--- config.mk ---
export PLATFORM = ihp-sg13g2
export DESIGN_NAME = mem_arbiter
export DESIGN_NICKNAME = d
export VERILOG_FILES = /design/src/rtl/mem_arbiter_pkg.sv /design/src/rtl/mem_arbiter_rr_arb2.sv /design/src/rtl/mem_arbiter.sv
export SDC_FILE = /design/constraint.sdc
export NUM_CORES = 1
export LEC_CHECK = 0
export ABC_AREA = 1
export BUFFER_PORTS_ARGS = -buffer_cell sg13g2_buf_2
export CAP_MARGIN = 20
export CORE_ASPECT_RATIO = 0.7
export CORE_MARGIN = 20
export CORE_UTILIZATION = 51
export DETAILED_ROUTE_END_ITERATION = 8
export PLACE_DENSITY = 0.82
export SLEW_MARGIN = 20
export SYNTH_ARGS = -nofsm -noshare
export SYNTH_HDL_FRONTEND = slang
export SYNTH_SLANG_ARGS = --single-unit
--- constraint.sdc ---
create_clock -name clk -period 1.5 [get_ports clk]
set_input_delay 0.15 -clock clk [delete_from_list [all_inputs] [get_ports clk]]
set_output_delay 0.15 -clock clk [all_outputs]
set_load 0.005 [all_outputs]
--- src/rtl/mem_arbiter_pkg.sv ---
// mem_arb_pkg: shared FSM state type and requester identifiers for the memory arbiter.
package mem_arb_pkg;
    typedef enum logic [1:0] {IDLE, ISSUE, WAIT, RESP} t_arb_state;
    localparam logic REQ_ICACHE = 1'b0;
    localparam logic REQ_DCACHE = 1'b1;
endpackage

--- src/rtl/mem_arbiter_rr_arb2.sv ---
// rr_arb2: combinational two-way round-robin grant; i_last names the requester served last.
import mem_arb_pkg::*;
module rr_arb2 (
    input  logic [1:0] i_req,
    input  logic       i_last,
    output logic [1:0] o_gnt
);
    assign o_gnt[0] = i_req[0] & (~i_req[1] | (i_last == REQ_DCACHE));
    assign o_gnt[1] = i_req[1] & (~i_req[0] | (i_last == REQ_ICACHE));
endmodule

--- src/rtl/mem_arbiter.sv ---
// mem_arbiter: shares one AXI master between the I-cache and D-cache, one transaction at a time,
// with round-robin grant, a completion watchdog and per-requester response routing.
import mem_arb_pkg::*;
module mem_arbiter #(
    parameter int ADDR_WIDTH     = 64,
    parameter int DATA_WIDTH     = 32,
    parameter int TIMEOUT_CYCLES = 1024
) (
    input  logic                  clk,
    input  logic                  arstn,
    input  logic                  i_req0_valid,
    input  logic [ADDR_WIDTH-1:0] i_req0_addr,
    output logic                  o_req0_ready,
    output logic [DATA_WIDTH-1:0] o_rsp0_data,
    output logic                  o_rsp0_valid,
    output logic                  o_rsp0_err,
    input  logic                  i_req1_valid,
    input  logic                  i_req1_write,
    input  logic [ADDR_WIDTH-1:0] i_req1_addr,
    input  logic [DATA_WIDTH-1:0] i_req1_data,
    output logic                  o_req1_ready,
    output logic [DATA_WIDTH-1:0] o_rsp1_data,
    output logic                  o_rsp1_valid,
    output logic                  o_rsp1_err,
    output logic [ADDR_WIDTH-1:0] o_addr,
    output logic [DATA_WIDTH-1:0] o_data,
    output logic                  o_start_read,
    output logic                  o_start_write,
    input  logic [DATA_WIDTH-1:0] i_data,
    input  logic                  i_valid
);
    localparam int CW = $clog2(TIMEOUT_CYCLES + 1);

    t_arb_state            r_state, w_next;
    logic                  r_owner, r_write, r_last;
    logic [ADDR_WIDTH-1:0] r_addr;
    logic [DATA_WIDTH-1:0] r_data, r_rsp0_data, r_rsp1_data;
    logic                  r_rsp0_err, r_rsp1_err;
    logic [CW-1:0]         r_cnt;
    logic [1:0]            w_gnt;
    logic                  w_accept, w_expire, w_done;
    logic [DATA_WIDTH-1:0] w_rsp_data;

    rr_arb2 u_rr (
        .i_req  ({i_req1_valid, i_req0_valid}),
        .i_last (r_last),
        .o_gnt  (w_gnt)
    );

    assign w_accept   = (r_state == IDLE) && (|w_gnt);
    // A completion arriving in the final watchdog cycle wins over the timeout.
    assign w_expire   = (r_cnt == CW'(TIMEOUT_CYCLES - 1)) && !i_valid;
    assign w_done     = (r_state == WAIT) && (i_valid || w_expire);
    assign w_rsp_data = (i_valid && !r_write) ? i_data : '0;

    always_ff @(posedge clk) begin
        if (!arstn) r_state <= IDLE;
        else        r_state <= w_next;
    end

    always_comb begin
        w_next        = r_state;
        o_req0_ready  = 1'b0;
        o_req1_ready  = 1'b0;
        o_start_read  = 1'b0;
        o_start_write = 1'b0;
        o_rsp0_valid  = 1'b0;
        o_rsp1_valid  = 1'b0;
        case (r_state)
            IDLE: begin
                o_req0_ready = w_gnt[0];
                o_req1_ready = w_gnt[1];
                w_next       = w_accept ? ISSUE : IDLE;
            end
            ISSUE: begin
                o_start_read  = !r_write;
                o_start_write = r_write;
                w_next        = WAIT;
            end
            WAIT: w_next = w_done ? RESP : WAIT;
            RESP: begin
                o_rsp0_valid = (r_owner == REQ_ICACHE);
                o_rsp1_valid = (r_owner == REQ_DCACHE);
                w_next       = IDLE;
            end
            default: w_next = IDLE;
        endcase
    end

    always_ff @(posedge clk) begin
        if (!arstn) begin
            r_owner     <= REQ_ICACHE;
            r_write     <= 1'b0;
            r_last      <= REQ_DCACHE;
            r_addr      <= '0;
            r_data      <= '0;
            r_cnt       <= '0;
            r_rsp0_data <= '0;
            r_rsp0_err  <= 1'b0;
            r_rsp1_data <= '0;
            r_rsp1_err  <= 1'b0;
        end else begin
            if (w_accept) begin
                r_owner <= w_gnt[1];
                r_last  <= w_gnt[1];
                r_write <= w_gnt[1] & i_req1_write;
                r_addr  <= w_gnt[1] ? i_req1_addr : i_req0_addr;
                r_data  <= w_gnt[1] ? i_req1_data : '0;
            end
            r_cnt <= (r_state == ISSUE) ? '0 : (r_state == WAIT) ? r_cnt + CW'(1) : r_cnt;
            if (w_done && r_owner == REQ_ICACHE) begin
                r_rsp0_data <= w_rsp_data;
                r_rsp0_err  <= !i_valid;
            end
            if (w_done && r_owner == REQ_DCACHE) begin
                r_rsp1_data <= w_rsp_data;
                r_rsp1_err  <= !i_valid;
            end
        end
    end

    assign o_addr      = r_addr;
    assign o_data      = r_data;
    assign o_rsp0_data = r_rsp0_data;
    assign o_rsp0_err  = r_rsp0_err;
    assign o_rsp1_data = r_rsp1_data;
    assign o_rsp1_err  = r_rsp1_err;
endmodule

==> results.rst, run 1 <==
.. list-table::
   :header-rows: 1

   * - Metric
     - Value
   * - Maximum number of pins on one net before global-route repair
     - 17
   * - Final count of negative-setup-slack endpoints
     - 16
   * - Critical R2R Capture
     - o_rsp1_data[7]
   * - R2R cell count
     - 11
   * - Drt pass-1 iters
     - 4
   * - Startpoint Class
     - register
   * - Die extent in y
     - 190 µm
   * - Most frequent cells in the layout
     - 384 x sg13g2_buf_2, 178 x sg13g2_tiehi, 175 x sg13g2_dfrbpq_1
   * - Net count of the finished layout
     - 1920
   * - Row Count
     - 38
   * - PortBufs
     - 365
   * - Number of unique standard cell types used by synthesis
     - 25
   * - Number of sinks on the clock net
     - about 180
   * - Grt total ovfl
     - 0
   * - FF/Latch Area
     - 8730 µm²
   * - CTS tree
     - done
   * - Violations in the final reports
     - fanout limit, setup timing
   * - Source of the critical timing path
     - r_cnt[0]
   * - Share of synthesized area occupied by flip-flops and latches
     - 0.534
   * - Outcome
     - complete, but fails checks
   * - Number of synthesized register bits
     - 178
   * - Number of DRC markers after the initial detailed-route iteration
     - just under 700
   * - Total via count in the routed design
     - roughly 9500
   * - Worst relative slew slack
     - 0.867
   * - Tap cell count
     - 0
   * - Number of buffers and inverters on the critical path
     - 2
   * - Initial Util
     - 0.533
   * - Via-per-instance ratio
     - 5.49
   * - Dominant delay contributor by cell family on the critical path
     - simple AND/OR/NAND/NOR gates
   * - Cell-by-cell trace of the critical path
     - nand2_2, nor3_2, nand4_1, nor3_2, nand4_1, nand2_2, buf_8, buf_2, nand3_1, nand2_1, nor2_2
   * - CTS Root Buffer Type
     - sg13g2_buf_8
   * - Global-route wire length before repair
     - 70500 µm
   * - Synth-to-layout area growth
     - 46.8%
   * - Reg-to-reg startpoint
     - r_cnt[0]
   * - Pre-CTS WS
     - 0.0201 ns
   * - Placed wire-length estimate after detailed placement
     - 35700 µm
   * - Category of the critical setup timing path
     - reg -> reg
   * - Drt wl/cell
     - roughly 28 µm
   * - Share of Yosys cell area claimed by the top area cell type
     - 0.534
   * - Worst-case clock skew
     - 0.00983 ns
   * - Die width
     - 254 µm
   * - Number of global-route vias before repair
     - 9409
   * - Core footprint
     - 30700 µm²
   * - CP endpoint kind
     - register
   * - Maximum achievable frequency
     - 0.648 GHz
   * - Cell Pwr Density
     - 583 nW/µm²
   * - Biggest fanout along the worst timing path
     - 8
   * - Fraction of final layout cells with drive strength greater than 1
     - 0.320
   * - Setup slack of the critical path after layout
     - -0.0436 ns
   * - RSZ-0062 raised after global routing
     - true
   * - Layout fillers
     - approximately 1200
   * - Final-report max-slew violation count
     - 0
   * - Slowest stage cell, crit path
     - sg13g2_dfrbpq_2
   * - Most area-hungry cell type in the Yosys netlist
     - sg13g2_dfrbpq_1
   * - Clock edge transition at the registers on the reported setup and hold paths
     - 0.03 ns
   * - Final Cycle Share
     - 1.03
   * - Setup crit end
     - o_rsp1_data[7]
   * - Tmin final
     - 1.54 ns
   * - Worst endpoint data arrival time
     - 1.80 ns
   * - Yosys synthesis warning count
     - 1
   * - Number of buffers added by the clock tree synthesis step
     - 49
   * - Worst Hold Class
     - in -> reg
   * - DRC
     - 0
   * - Cells after synthesis
     - 992
   * - Total number of cells along the worst setup path
     - 11
   * - Register-to-Register Setup Slack
     - -0.04 ns
   * - Longest Clk Path Bufs
     - 3
   * - CP peak stage delay
     - 0.20 ns
   * - Post-Synthesis Mean Instance Area
     - 16.5 µm²
   * - Tot GR Track Use
     - 0.128
   * - I/O pin cnt
     - 366
   * - Post-route Metal2 wirelength
     - 27000 µm
   * - Number of antenna violations at the first check in global routing
     - 1
   * - Leading cell type in the layout, fill and taps excluded
     - sg13g2_buf_2
   * - Number of routed nets with antenna violations
     - 0
   * - Leak pwr
     - 627 nW
   * - Final count of hold timing violations
     - 0
   * - Final antenna diode count
     - 0
   * - Worst EP required
     - between 1.5 and 2 ns
   * - Maximum level of the CTS H-tree
     - 5
   * - Summed instance area of the synthesized netlist
     - 16300 µm²
   * - Maximum resistive drop on vdd
     - 0.0123 V
   * - Routability cong.
     - approximately 0.61
   * - Routed wire length
     - 48900 µm
   * - Number of maximum-capacitance constraint violations
     - 0
   * - Multi-input combinational cell area
     - ~6300 µm²
   * - Worst-skew pair later-pin latency
     - 0.37 ns
   * - WL Metal3
     - 19200 µm
   * - Die area
     - 48200 µm²
   * - Routed Metal4 length
     - 2680 µm
   * - Top post-synthesis cells by area
     - sg13g2_dfrbpq_1 53%, sg13g2_a21oi_1 7.4%, sg13g2_nand2_1 5.8%, sg13g2_nor2b_1 4.9%, sg13g2_nand3_1 3.9%
   * - Hold_ws
     - ~0.010 ns
   * - Transition time of the tightest slew-check pin
     - ~0.33 ns
   * - Max-fanout violation count
     - 1
how the worst min path moves through the flow:
stage,startpoint,endpoint,cells after the start
after floorplan,o_rsp0_data[31],o_rsp0_data[31],2
after global placement,o_rsp0_data[18],o_rsp0_data[18],2
after detailed placement,o_rsp1_data[11],o_rsp1_data[11],2
after CTS,i_req0_addr[42],o_addr[42],3
after global routing,i_req0_addr[21],o_addr[21],3
final,i_req0_addr[51],o_addr[51],3
routing by layer:
| layer | share of wire | GRT usage |
|---|---|---|
| Metal3 | 0.39 | 0.183 |
| Metal2 | 0.55 | 0.344 |
| Metal4 | 0.055 | 0.00679 |
| Metal5 | 0 | 0 |
per-stage QoR:
stage,utilization,TNS [ns],total power [mW],area (µm²),instances
floorplan,-,0,8.20,17600,1169
global placement,0.683,0,8.94,21000,1589
detailed placement,0.683,0,9.00,21000,1589
CTS,0.770,0,13.8,23600,1718
global route,0.782,-3.56,14.4,24000,1734
finish,0.782,-0.205,14.0,24000,1734
final cells by class:
cell class                      count  share of cell area
Sequential cell                   178               0.364
Multi-Input combinational cell    681               0.260
Timing Repair Buffer              588               0.245
Clock buffer                       49              0.0627
Tie cell                          178              0.0538
Inverter                           46              0.0109
Clock inverter                     14             0.00318
kinds of logic (layout without fill, tap and decap cells):
| family | count (synthesis) | in the layout | share of synthesized area |
|---|---|---|---|
| buffers and inverters | 132 | 697 | 0.0849 |
| AOI/OAI and AO/OA | 273 | 273 | 0.168 |
| other | 1 | 178 | 0.000444 |
| DFF | 178 | 178 | 0.534 |
| and+or+nand+nor | 408 | 408 | 0.213 |
power by group:
part	switching (mW)	internal, mW	total, mW
logic	1.12	0.893	2.02
clock network	1.58	3.19	4.78
registers	0.177	7.01	7.19
total	2.88	11.1	14.0
sequential cells by signal, indices dropped and copies added (netlist names):
| register | flops |
|---|---|
| o_addr | 64 |
| o_data | 32 |
| o_rsp0_data | 32 |
| o_rsp1_data | 32 |
| r_cnt | 11 |
| r_state | 2 |
| o_rsp0_err | 1 |
| o_rsp1_err | 1 |
| r_last | 1 |
| r_owner | 1 |
| r_write | 1 |
worst min-delay path, stage by stage:
cell	delay, ns
sg13g2_buf_2	0.06
sg13g2_a21oi_1	0.08
sg13g2_a21oi_1	0.06
cells in the mapped netlist:
cell             number
sg13g2_buf_16         5
sg13g2_nor2_1        54
sg13g2_nand2_2        3
sg13g2_buf_8         15
sg13g2_inv_2          6
sg13g2_nor3_1        11
sg13g2_and3_1         1
sg13g2_nand2_1      131
sg13g2_buf_2         13
sg13g2_tiehi          1
sg13g2_nor2b_1       89
sg13g2_nand3_1       71
sg13g2_a21oi_1      134
sg13g2_nor2_2        42
sg13g2_nor4_1         1
sg13g2_a22oi_1       33
sg13g2_inv_1         40
sg13g2_buf_1         47
sg13g2_nand4_1        2
sg13g2_o21ai_1       66
sg13g2_buf_4          6
sg13g2_a21oi_2       40
sg13g2_nor3_2         2
sg13g2_dfrbpq_1     178
sg13g2_nor2b_2        1
what timing repair did:
action / CTS / global route
endpoints found under the hold margin: 67 / 5
gates resized for setup: 4 / 35
pin swaps: 0 / 7
hold buffers: 66 / 5
setup buffers: 0 / 11
endpoints found under the setup margin: 1 / 62
(Power assumes the default switching activity.)
==> run 2, diff against run 1 <==
--- a/config.mk
+++ b/config.mk
@@ -13,6 +13,7 @@
 export CORE_UTILIZATION = 51
 export DETAILED_ROUTE_END_ITERATION = 8
 export PLACE_DENSITY = 0.82
+export SKIP_CTS_REPAIR_TIMING = 1
 export SLEW_MARGIN = 20
 export SYNTH_ARGS = -nofsm -noshare
 export SYNTH_HDL_FRONTEND = slang
==> constraint.sdc (replaced) <==
create_clock -name clk -period 1.5 [get_ports clk]
set_input_delay 0.075 -clock clk [delete_from_list [all_inputs] [get_ports clk]]
set_output_delay 0.075 -clock clk [all_outputs]
set_load 0.005 [all_outputs]
==> run 2 against run 1 <==
The flow finishes with violations (hold timing, fanout limit, setup timing). Routed wire length is 17% higher. Hold slack worse by 0.014 ns. Count of clock-buffer cells in the layout stayed put. Sequential power is essentially flat. Sequential share of layout area is 2.3 points lower. Flip-flop and latch count unchanged. Utilization is 5.3 points higher. Clock skew is 0.0025 ns higher. Critical path type unchanged. Critical endpoint is now o_rsp1_data[16]. Largest cell class unchanged.
==> results.rst, run 2 (synthesized netlist as in run 1, its figures left out) <==
.. list-table::
   :header-rows: 1

   * - Metric
     - Value
   * - Outcome
     - complete, but fails checks
   * - Violations in the final reports
     - hold timing, fanout limit, setup timing
   * - Number of flip-flops under the largest register name
     - 64
   * - Leak pwr
     - about 570 nW
   * - Number of DRC markers after the initial detailed-route iteration
     - 909
   * - Number of global-route vias before repair
     - 8797
   * - Total via count in the routed design
     - 10800
   * - Die extent in y
     - 190 µm
   * - DRC
     - 0
   * - Placed wire-length estimate after detailed placement
     - 35700 µm
   * - Leading cell type in the layout, fill and taps excluded
     - sg13g2_buf_2
   * - RSZ-0062 raised after global routing
     - true
   * - PortBufs
     - 365
   * - Post-route Metal2 wirelength
     - 30500 µm
   * - Die width
     - 254 µm
   * - Placed cell area
     - around 21000 µm²
   * - CP endpoint kind
     - register
   * - Worst Hold Launch
     - i_req1_addr[25]
   * - Fraction of final layout cells with drive strength greater than 1
     - 0.300
   * - Number of antenna violations at the first check in global routing
     - 1
   * - Setup slack of the critical path after layout
     - -0.0669 ns
   * - Tap cell count
     - 0
   * - CTS Root Buffer Type
     - sg13g2_buf_8
   * - Number of routed nets with antenna violations
     - 0
   * - Biggest fanout along the worst timing path
     - 7
   * - Most frequent cells in the layout
     - 387 x sg13g2_buf_2, 178 x sg13g2_tiehi, 177 x sg13g2_dfrbpq_1
   * - Hold_ws
     - -0.00346 ns
   * - Worst-skew pair later-pin latency
     - 0.38 ns
   * - I/O pin cnt
     - 366
   * - Drt wl/cell
     - 31.0 µm
   * - Category of the critical setup timing path
     - reg -> reg
   * - Final-report max-slew violation count
     - 0
   * - Pre-CTS WS
     - -0.0745 ns
   * - Maximum number of pins on one net before global-route repair
     - 17
   * - Worst endpoint data arrival time
     - 1.82 ns
   * - Cell Pwr Density
     - 558 nW/µm²
   * - Pwr Total
     - 14.3 mW
   * - Die area
     - 48200 µm²
   * - Transition time of the tightest slew-check pin
     - 0.324 ns
   * - Via-per-instance ratio
     - 5.84
   * - Worst Hold Class
     - in -> reg
   * - Maximum level of the CTS H-tree
     - 5
   * - Grt total ovfl
     - 0
   * - Area of all placed cells without fillers
     - about 26000 µm²
   * - Final count of negative-setup-slack endpoints
     - 48
   * - Core footprint
     - 30700 µm²
   * - Initial Util
     - 0.533
   * - Number of buffers added by the clock tree synthesis step
     - 49
   * - Reg-to-reg startpoint
     - r_cnt[1]
   * - Final count of hold timing violations
     - 1
   * - Routed Metal4 length
     - 6150 µm
   * - Drt pass-1 iters
     - 5
   * - Routability cong.
     - 0.617
   * - Final Cycle Share
     - 1.04
   * - Tot GR Track Use
     - 0.115
   * - Number of maximum-capacitance constraint violations
     - 0
   * - Global-route wire length before repair
     - 63500 µm
   * - Worst-case clock skew
     - 0.0123 ns
   * - Net count of the finished layout
     - 2028
   * - Number of sinks on the clock net
     - approximately 180
   * - Startpoint Class
     - register
   * - Source of the critical timing path
     - r_cnt[1]
   * - Max-fanout violation count
     - 1
   * - Maximum resistive drop on vdd
     - 0.0168 V
   * - Clock edge transition at the registers on the reported setup and hold paths
     - approximately 0.030 ns
   * - Tmin final
     - 1.57 ns
   * - Synth-to-layout area growth
     - 56.9%
   * - Longest Clk Path Bufs
     - 3
   * - WL Metal3
     - 20500 µm
   * - Row Count
     - 38
   * - CTS tree
     - done
   * - Maximum achievable frequency
     - 0.638 GHz
   * - Worst relative slew slack
     - 0.871
   * - Routed wire length
     - 57200 µm
   * - Worst EP required
     - approximately 1.8 ns
[run 2: per-layer routing]
metal | GRT usage | up-vias | part of all wire
Metal5 | 0 | - | 0.00084
Metal4 | 0.00118 | 12 | 0.11
Metal3 | 0.175 | 725 | 0.36
Metal2 | 0.298 | 5049 | 0.53
Metal1 | - | 4982 | -
[run 2: final cells by class]
class	instances	area [µm²]
multi-input combinational	681	6250
timing repair buffer	696	7530
clock inverter	14	76.2
sequential	178	8720
fill	1060	5040
tie	178	1290
antenna	1	5.44
inverter	46	261
clock buffer	49	1500
[run 2: final timing paths]
kind,to,slack (ns),cells after the start
min,o_addr[25],-0.003,4
min reg2reg,o_rsp0_data[23],0.29,2
max,o_rsp1_data[16],-0.07,11
max reg2reg,o_rsp1_data[16],-0.07,11
[run 2: through the flow]
step	TNS [ns]	instances	util	hold WS (ns)
finish	-1.66	1843	0.836	-0.00346
global route	-9.64	1843	0.836	-0.00364
CTS	-1.17	1660	0.737	-0.125
detailed placement	-0.466	1597	0.686	0.271
global placement	0	1594	0.685	0.270
floorplan	0	1169	-	0.203
[run 2: worst max-delay path, cell delays in order (launching register included)]
cell             delay [ns]
sg13g2_dfrbpq_1        0.19
sg13g2_nand2_2         0.08
sg13g2_nor3_2          0.12
sg13g2_nand4_1         0.14
sg13g2_nor3_2          0.16
sg13g2_nand4_1         0.18
sg13g2_nand2_2         0.14
sg13g2_buf_2           0.12
sg13g2_buf_8           0.09
sg13g2_buf_2           0.10
sg13g2_nand3_1         0.07
sg13g2_nor2b_1         0.08
[run 2: power by group]
group / internal (mW) / switching, mW
Combinational: 1.05 / 1.24
Sequential: 7.01 / 0.194
Clock: 3.19 / 1.61
Total: 11.3 / 3.04
==> run 3, diff against run 2 <==
--- a/config.mk
+++ b/config.mk
@@ -6,7 +6,7 @@
 export NUM_CORES = 1
 export LEC_CHECK = 0
 export ABC_AREA = 1
-export BUFFER_PORTS_ARGS = -buffer_cell sg13g2_buf_2
+export BUFFER_PORTS_ARGS = -buffer_cell sg13g2_buf_1
 export CAP_MARGIN = 20
 export CORE_ASPECT_RATIO = 0.7
 export CORE_MARGIN = 20
@@ -14,7 +14,6 @@
 export DETAILED_ROUTE_END_ITERATION = 8
 export PLACE_DENSITY = 0.82
 export SKIP_CTS_REPAIR_TIMING = 1
-export SLEW_MARGIN = 20
 export SYNTH_ARGS = -nofsm -noshare
 export SYNTH_HDL_FRONTEND = slang
 export SYNTH_SLANG_ARGS = --single-unit
==> run 3 against run 2 <==
Critical endpoint is now o_rsp1_data[29]. Sequential power is essentially flat. Via count about the same. Clock skew shrank 0.0024 ns. The flow finishes with violations (hold timing, fanout limit). Largest cell class unchanged.
==> results.rst, run 3 (synthesized netlist as in run 1, its figures left out) <==
.. list-table::
   :header-rows: 1

   * - Metric
     - Value
   * - Biggest fanout along the worst timing path
     - 8
   * - Power spent charging and discharging nets
     - 3.04 mW
   * - Worst Hold Class
     - in -> reg
   * - Final Cycle Share
     - 0.999
   * - Worst Hold Launch
     - i_req1_addr[24]
   * - Placed cell area
     - about 20000 µm²
   * - Die extent in y
     - 190 µm
   * - Die width
     - 254 µm
   * - PortBufs
     - roughly 370
   * - Number of sinks on the clock net
     - 178
   * - Maximum achievable frequency
     - about 0.67 GHz
   * - Core footprint
     - about 31000 µm²
   * - DRC
     - 0
   * - Number of buffers added by the clock tree synthesis step
     - 49
   * - Multi-input combinational cell area
     - between 6000 and 7000 µm²
   * - Startpoint Class
     - register
   * - Worst relative slew slack
     - 0.870
   * - Number of global-route vias before repair
     - 8901
   * - Maximum level of the CTS H-tree
     - 5
   * - Number of antenna violations at the first check in global routing
     - 0
   * - Total via count in the routed design
     - 10800
   * - Fraction of power consumed by combinational cells
     - 0.153
   * - CTS Root Buffer Type
     - sg13g2_buf_8
   * - Cell Pwr Density
     - 565 nW/µm²
   * - Leak pwr
     - around 580 nW
   * - Tot GR Track Use
     - 0.115
   * - RSZ-0062 raised after global routing
     - true
   * - Relative contribution of the clock network to total power
     - 0.340
   * - Cell internal pwr
     - 11.2 mW
   * - Transition time of the tightest slew-check pin
     - 0.325 ns
   * - Layout fillers
     - 1118
   * - Clock edge transition at the registers on the reported setup and hold paths
     - approximately 0.030 ns
   * - Routed wire length
     - 56900 µm
   * - Grt total ovfl
     - 0
   * - Synth-to-layout area growth
     - 53.6%
   * - Via-per-instance ratio
     - 5.93
   * - Total negative slack for setup checks
     - 0 ns
   * - Leading cell type in the layout, fill and taps excluded
     - sg13g2_buf_1
   * - Worst-skew pair later-pin latency
     - between 0.3 and 0.4 ns
   * - Critical R2R Capture
     - o_rsp1_data[29]
   * - Longest Clk Path Bufs
     - 3
   * - Max-fanout violation count
     - 1
   * - Outcome
     - complete, but fails checks
   * - Pwr Total
     - 14.2 mW
   * - Cell count of the worst hold path
     - 4
   * - Global-route wire length before repair
     - 63500 µm
   * - Share of total power in sequential cells
     - 0.507
   * - Category of the critical setup timing path
     - reg -> reg
   * - FF/Latch Area
     - 8720 µm²
   * - Die area
     - 48200 µm²
   * - Maximum resistive drop on vdd
     - around 0.0074 V
   * - Slowest stage cell, crit path
     - sg13g2_dfrbpq_2
   * - Placed wire-length estimate after detailed placement
     - 35400 µm
   * - Reg-to-reg startpoint
     - r_cnt[0]
   * - Final count of negative-setup-slack endpoints
     - 0
   * - Number of routed nets with antenna violations
     - 0
   * - R2R cell count
     - 12
   * - Final antenna diode count
     - 0
   * - Worst EP required
     - 1.75 ns
   * - I/O pin cnt
     - 366
   * - Switching share of total power
     - 0.214
   * - Initial Util
     - 0.533
   * - CP peak stage delay
     - 0.19 ns
   * - Source of the critical timing path
     - r_cnt[0]
   * - Post-route core utilization
     - 0.818
   * - Most frequent cells in the layout
     - 468 x sg13g2_buf_1, 178 x sg13g2_tiehi, 176 x sg13g2_dfrbpq_1
   * - Routability cong.
     - roughly 0.62
   * - Area of all placed cells without fillers
     - approximately 25000 µm²
   * - Net count of the finished layout
     - 2005
   * - Drt pass-1 iters
     - 5
   * - Maximum number of pins on one net before global-route repair
     - 17
   * - Tap cell count
     - 0
   * - Drt wl/cell
     - 31.3 µm
   * - Worst-case clock skew
     - 0.00989 ns
   * - Cell-by-cell trace of the critical path
     - nand2_2, nor3_2, nand4_1, nor3_2, nand4_1, nand2_2, buf_8, buf_16, buf_16, nand3_1, nand2_1, nor2_2
   * - Register-to-Register Setup Slack
     - 0.002 ns
   * - Number of flip-flops under the largest register name
     - 64
   * - Worst endpoint data arrival time
     - 1.75 ns
   * - Final count of hold timing violations
     - 2
   * - Violations in the final reports
     - hold timing, fanout limit
   * - Final-report max-slew violation count
     - 0
   * - Worst Hold Endpoint
     - o_addr[24]
   * - Row Count
     - 38
   * - Hold_ws
     - -0.0118 ns
   * - Number of DRC markers after the initial detailed-route iteration
     - approximately 1100
   * - Fraction of final layout cells with drive strength greater than 1
     - 0.123
   * - Number of maximum-capacitance constraint violations
     - 0
   * - CP endpoint kind
     - register
   * - Tmin final
     - between 1 and 1.5 ns
   * - CTS tree
     - done
==> run 3: changes by cell type in the layout (fill, tap and decap cells not counted), sizes merged <==
cell,delta
dlygate4sd3,-4
antennanp,-1
buf,-19
==> run 3: power by group through the flow <==
stage	registers [mW]	clock network (mW)	logic [mW]
floorplan	7.20	0	0.999
global placement	7.21	0	1.59
detailed placement	7.23	0	1.63
CTS	7.17	4.77	1.64
global route	7.22	5.02	2.34
finish	7.20	4.83	2.17
==> run 3: through the flow <==
step	hold slack, ns	instances	setup slack, ns
floorplan	0.203	1169	0.296
global placement	0.264	1585	0.0686
detailed placement	0.267	1585	-0.0319
CTS	-0.126	1648	-0.0477
global route	0.00205	1819	-0.144
finish	-0.0118	1819	0.00215
==> run 3: worst max path at each step <==
| stage | to | cells after the start | slack (ns) |
|---|---|---|---|
| floorplan | o_rsp1_data[13] | 11 | 0.30 |
| global placement | o_rsp1_data[24] | 10 | 0.07 |
| detailed placement | o_rsp1_data[24] | 10 | -0.03 |
| CTS | o_rsp1_data[26] | 10 | -0.05 |
| global route | o_rsp1_data[29] | 12 | -0.14 |
| finish | o_rsp1_data[29] | 12 | 0.002 |
==> run 3: critical path, delay by kind of cell, from the launching register on <==
kind,cells,cell delay [ns]
and+or+nand+nor,9,0.93
DFF,1,0.19
buffers and inverters,3,0.25
==> run 3: layout make-up <==
| class | instances | area share |
|---|---|---|
| Inverter | 46 | 0.0104 |
| Timing Repair Buffer | 673 | 0.274 |
| Tie cell | 178 | 0.0515 |
| Multi-Input combinational cell | 681 | 0.253 |
| Clock buffer | 49 | 0.0599 |
| Clock inverter | 14 | 0.00304 |
| Sequential cell | 178 | 0.347 |
==> run 3: per-layer routing <==
layer / global-route usage / wire length, µm / vias up
Metal1: - / - / 4917
Metal2: 0.295 / 29800 / 5058
Metal3: 0.178 / 20800 / 789
Metal4: 0 / 6260 / 14
Metal5: 0 / 74 / -
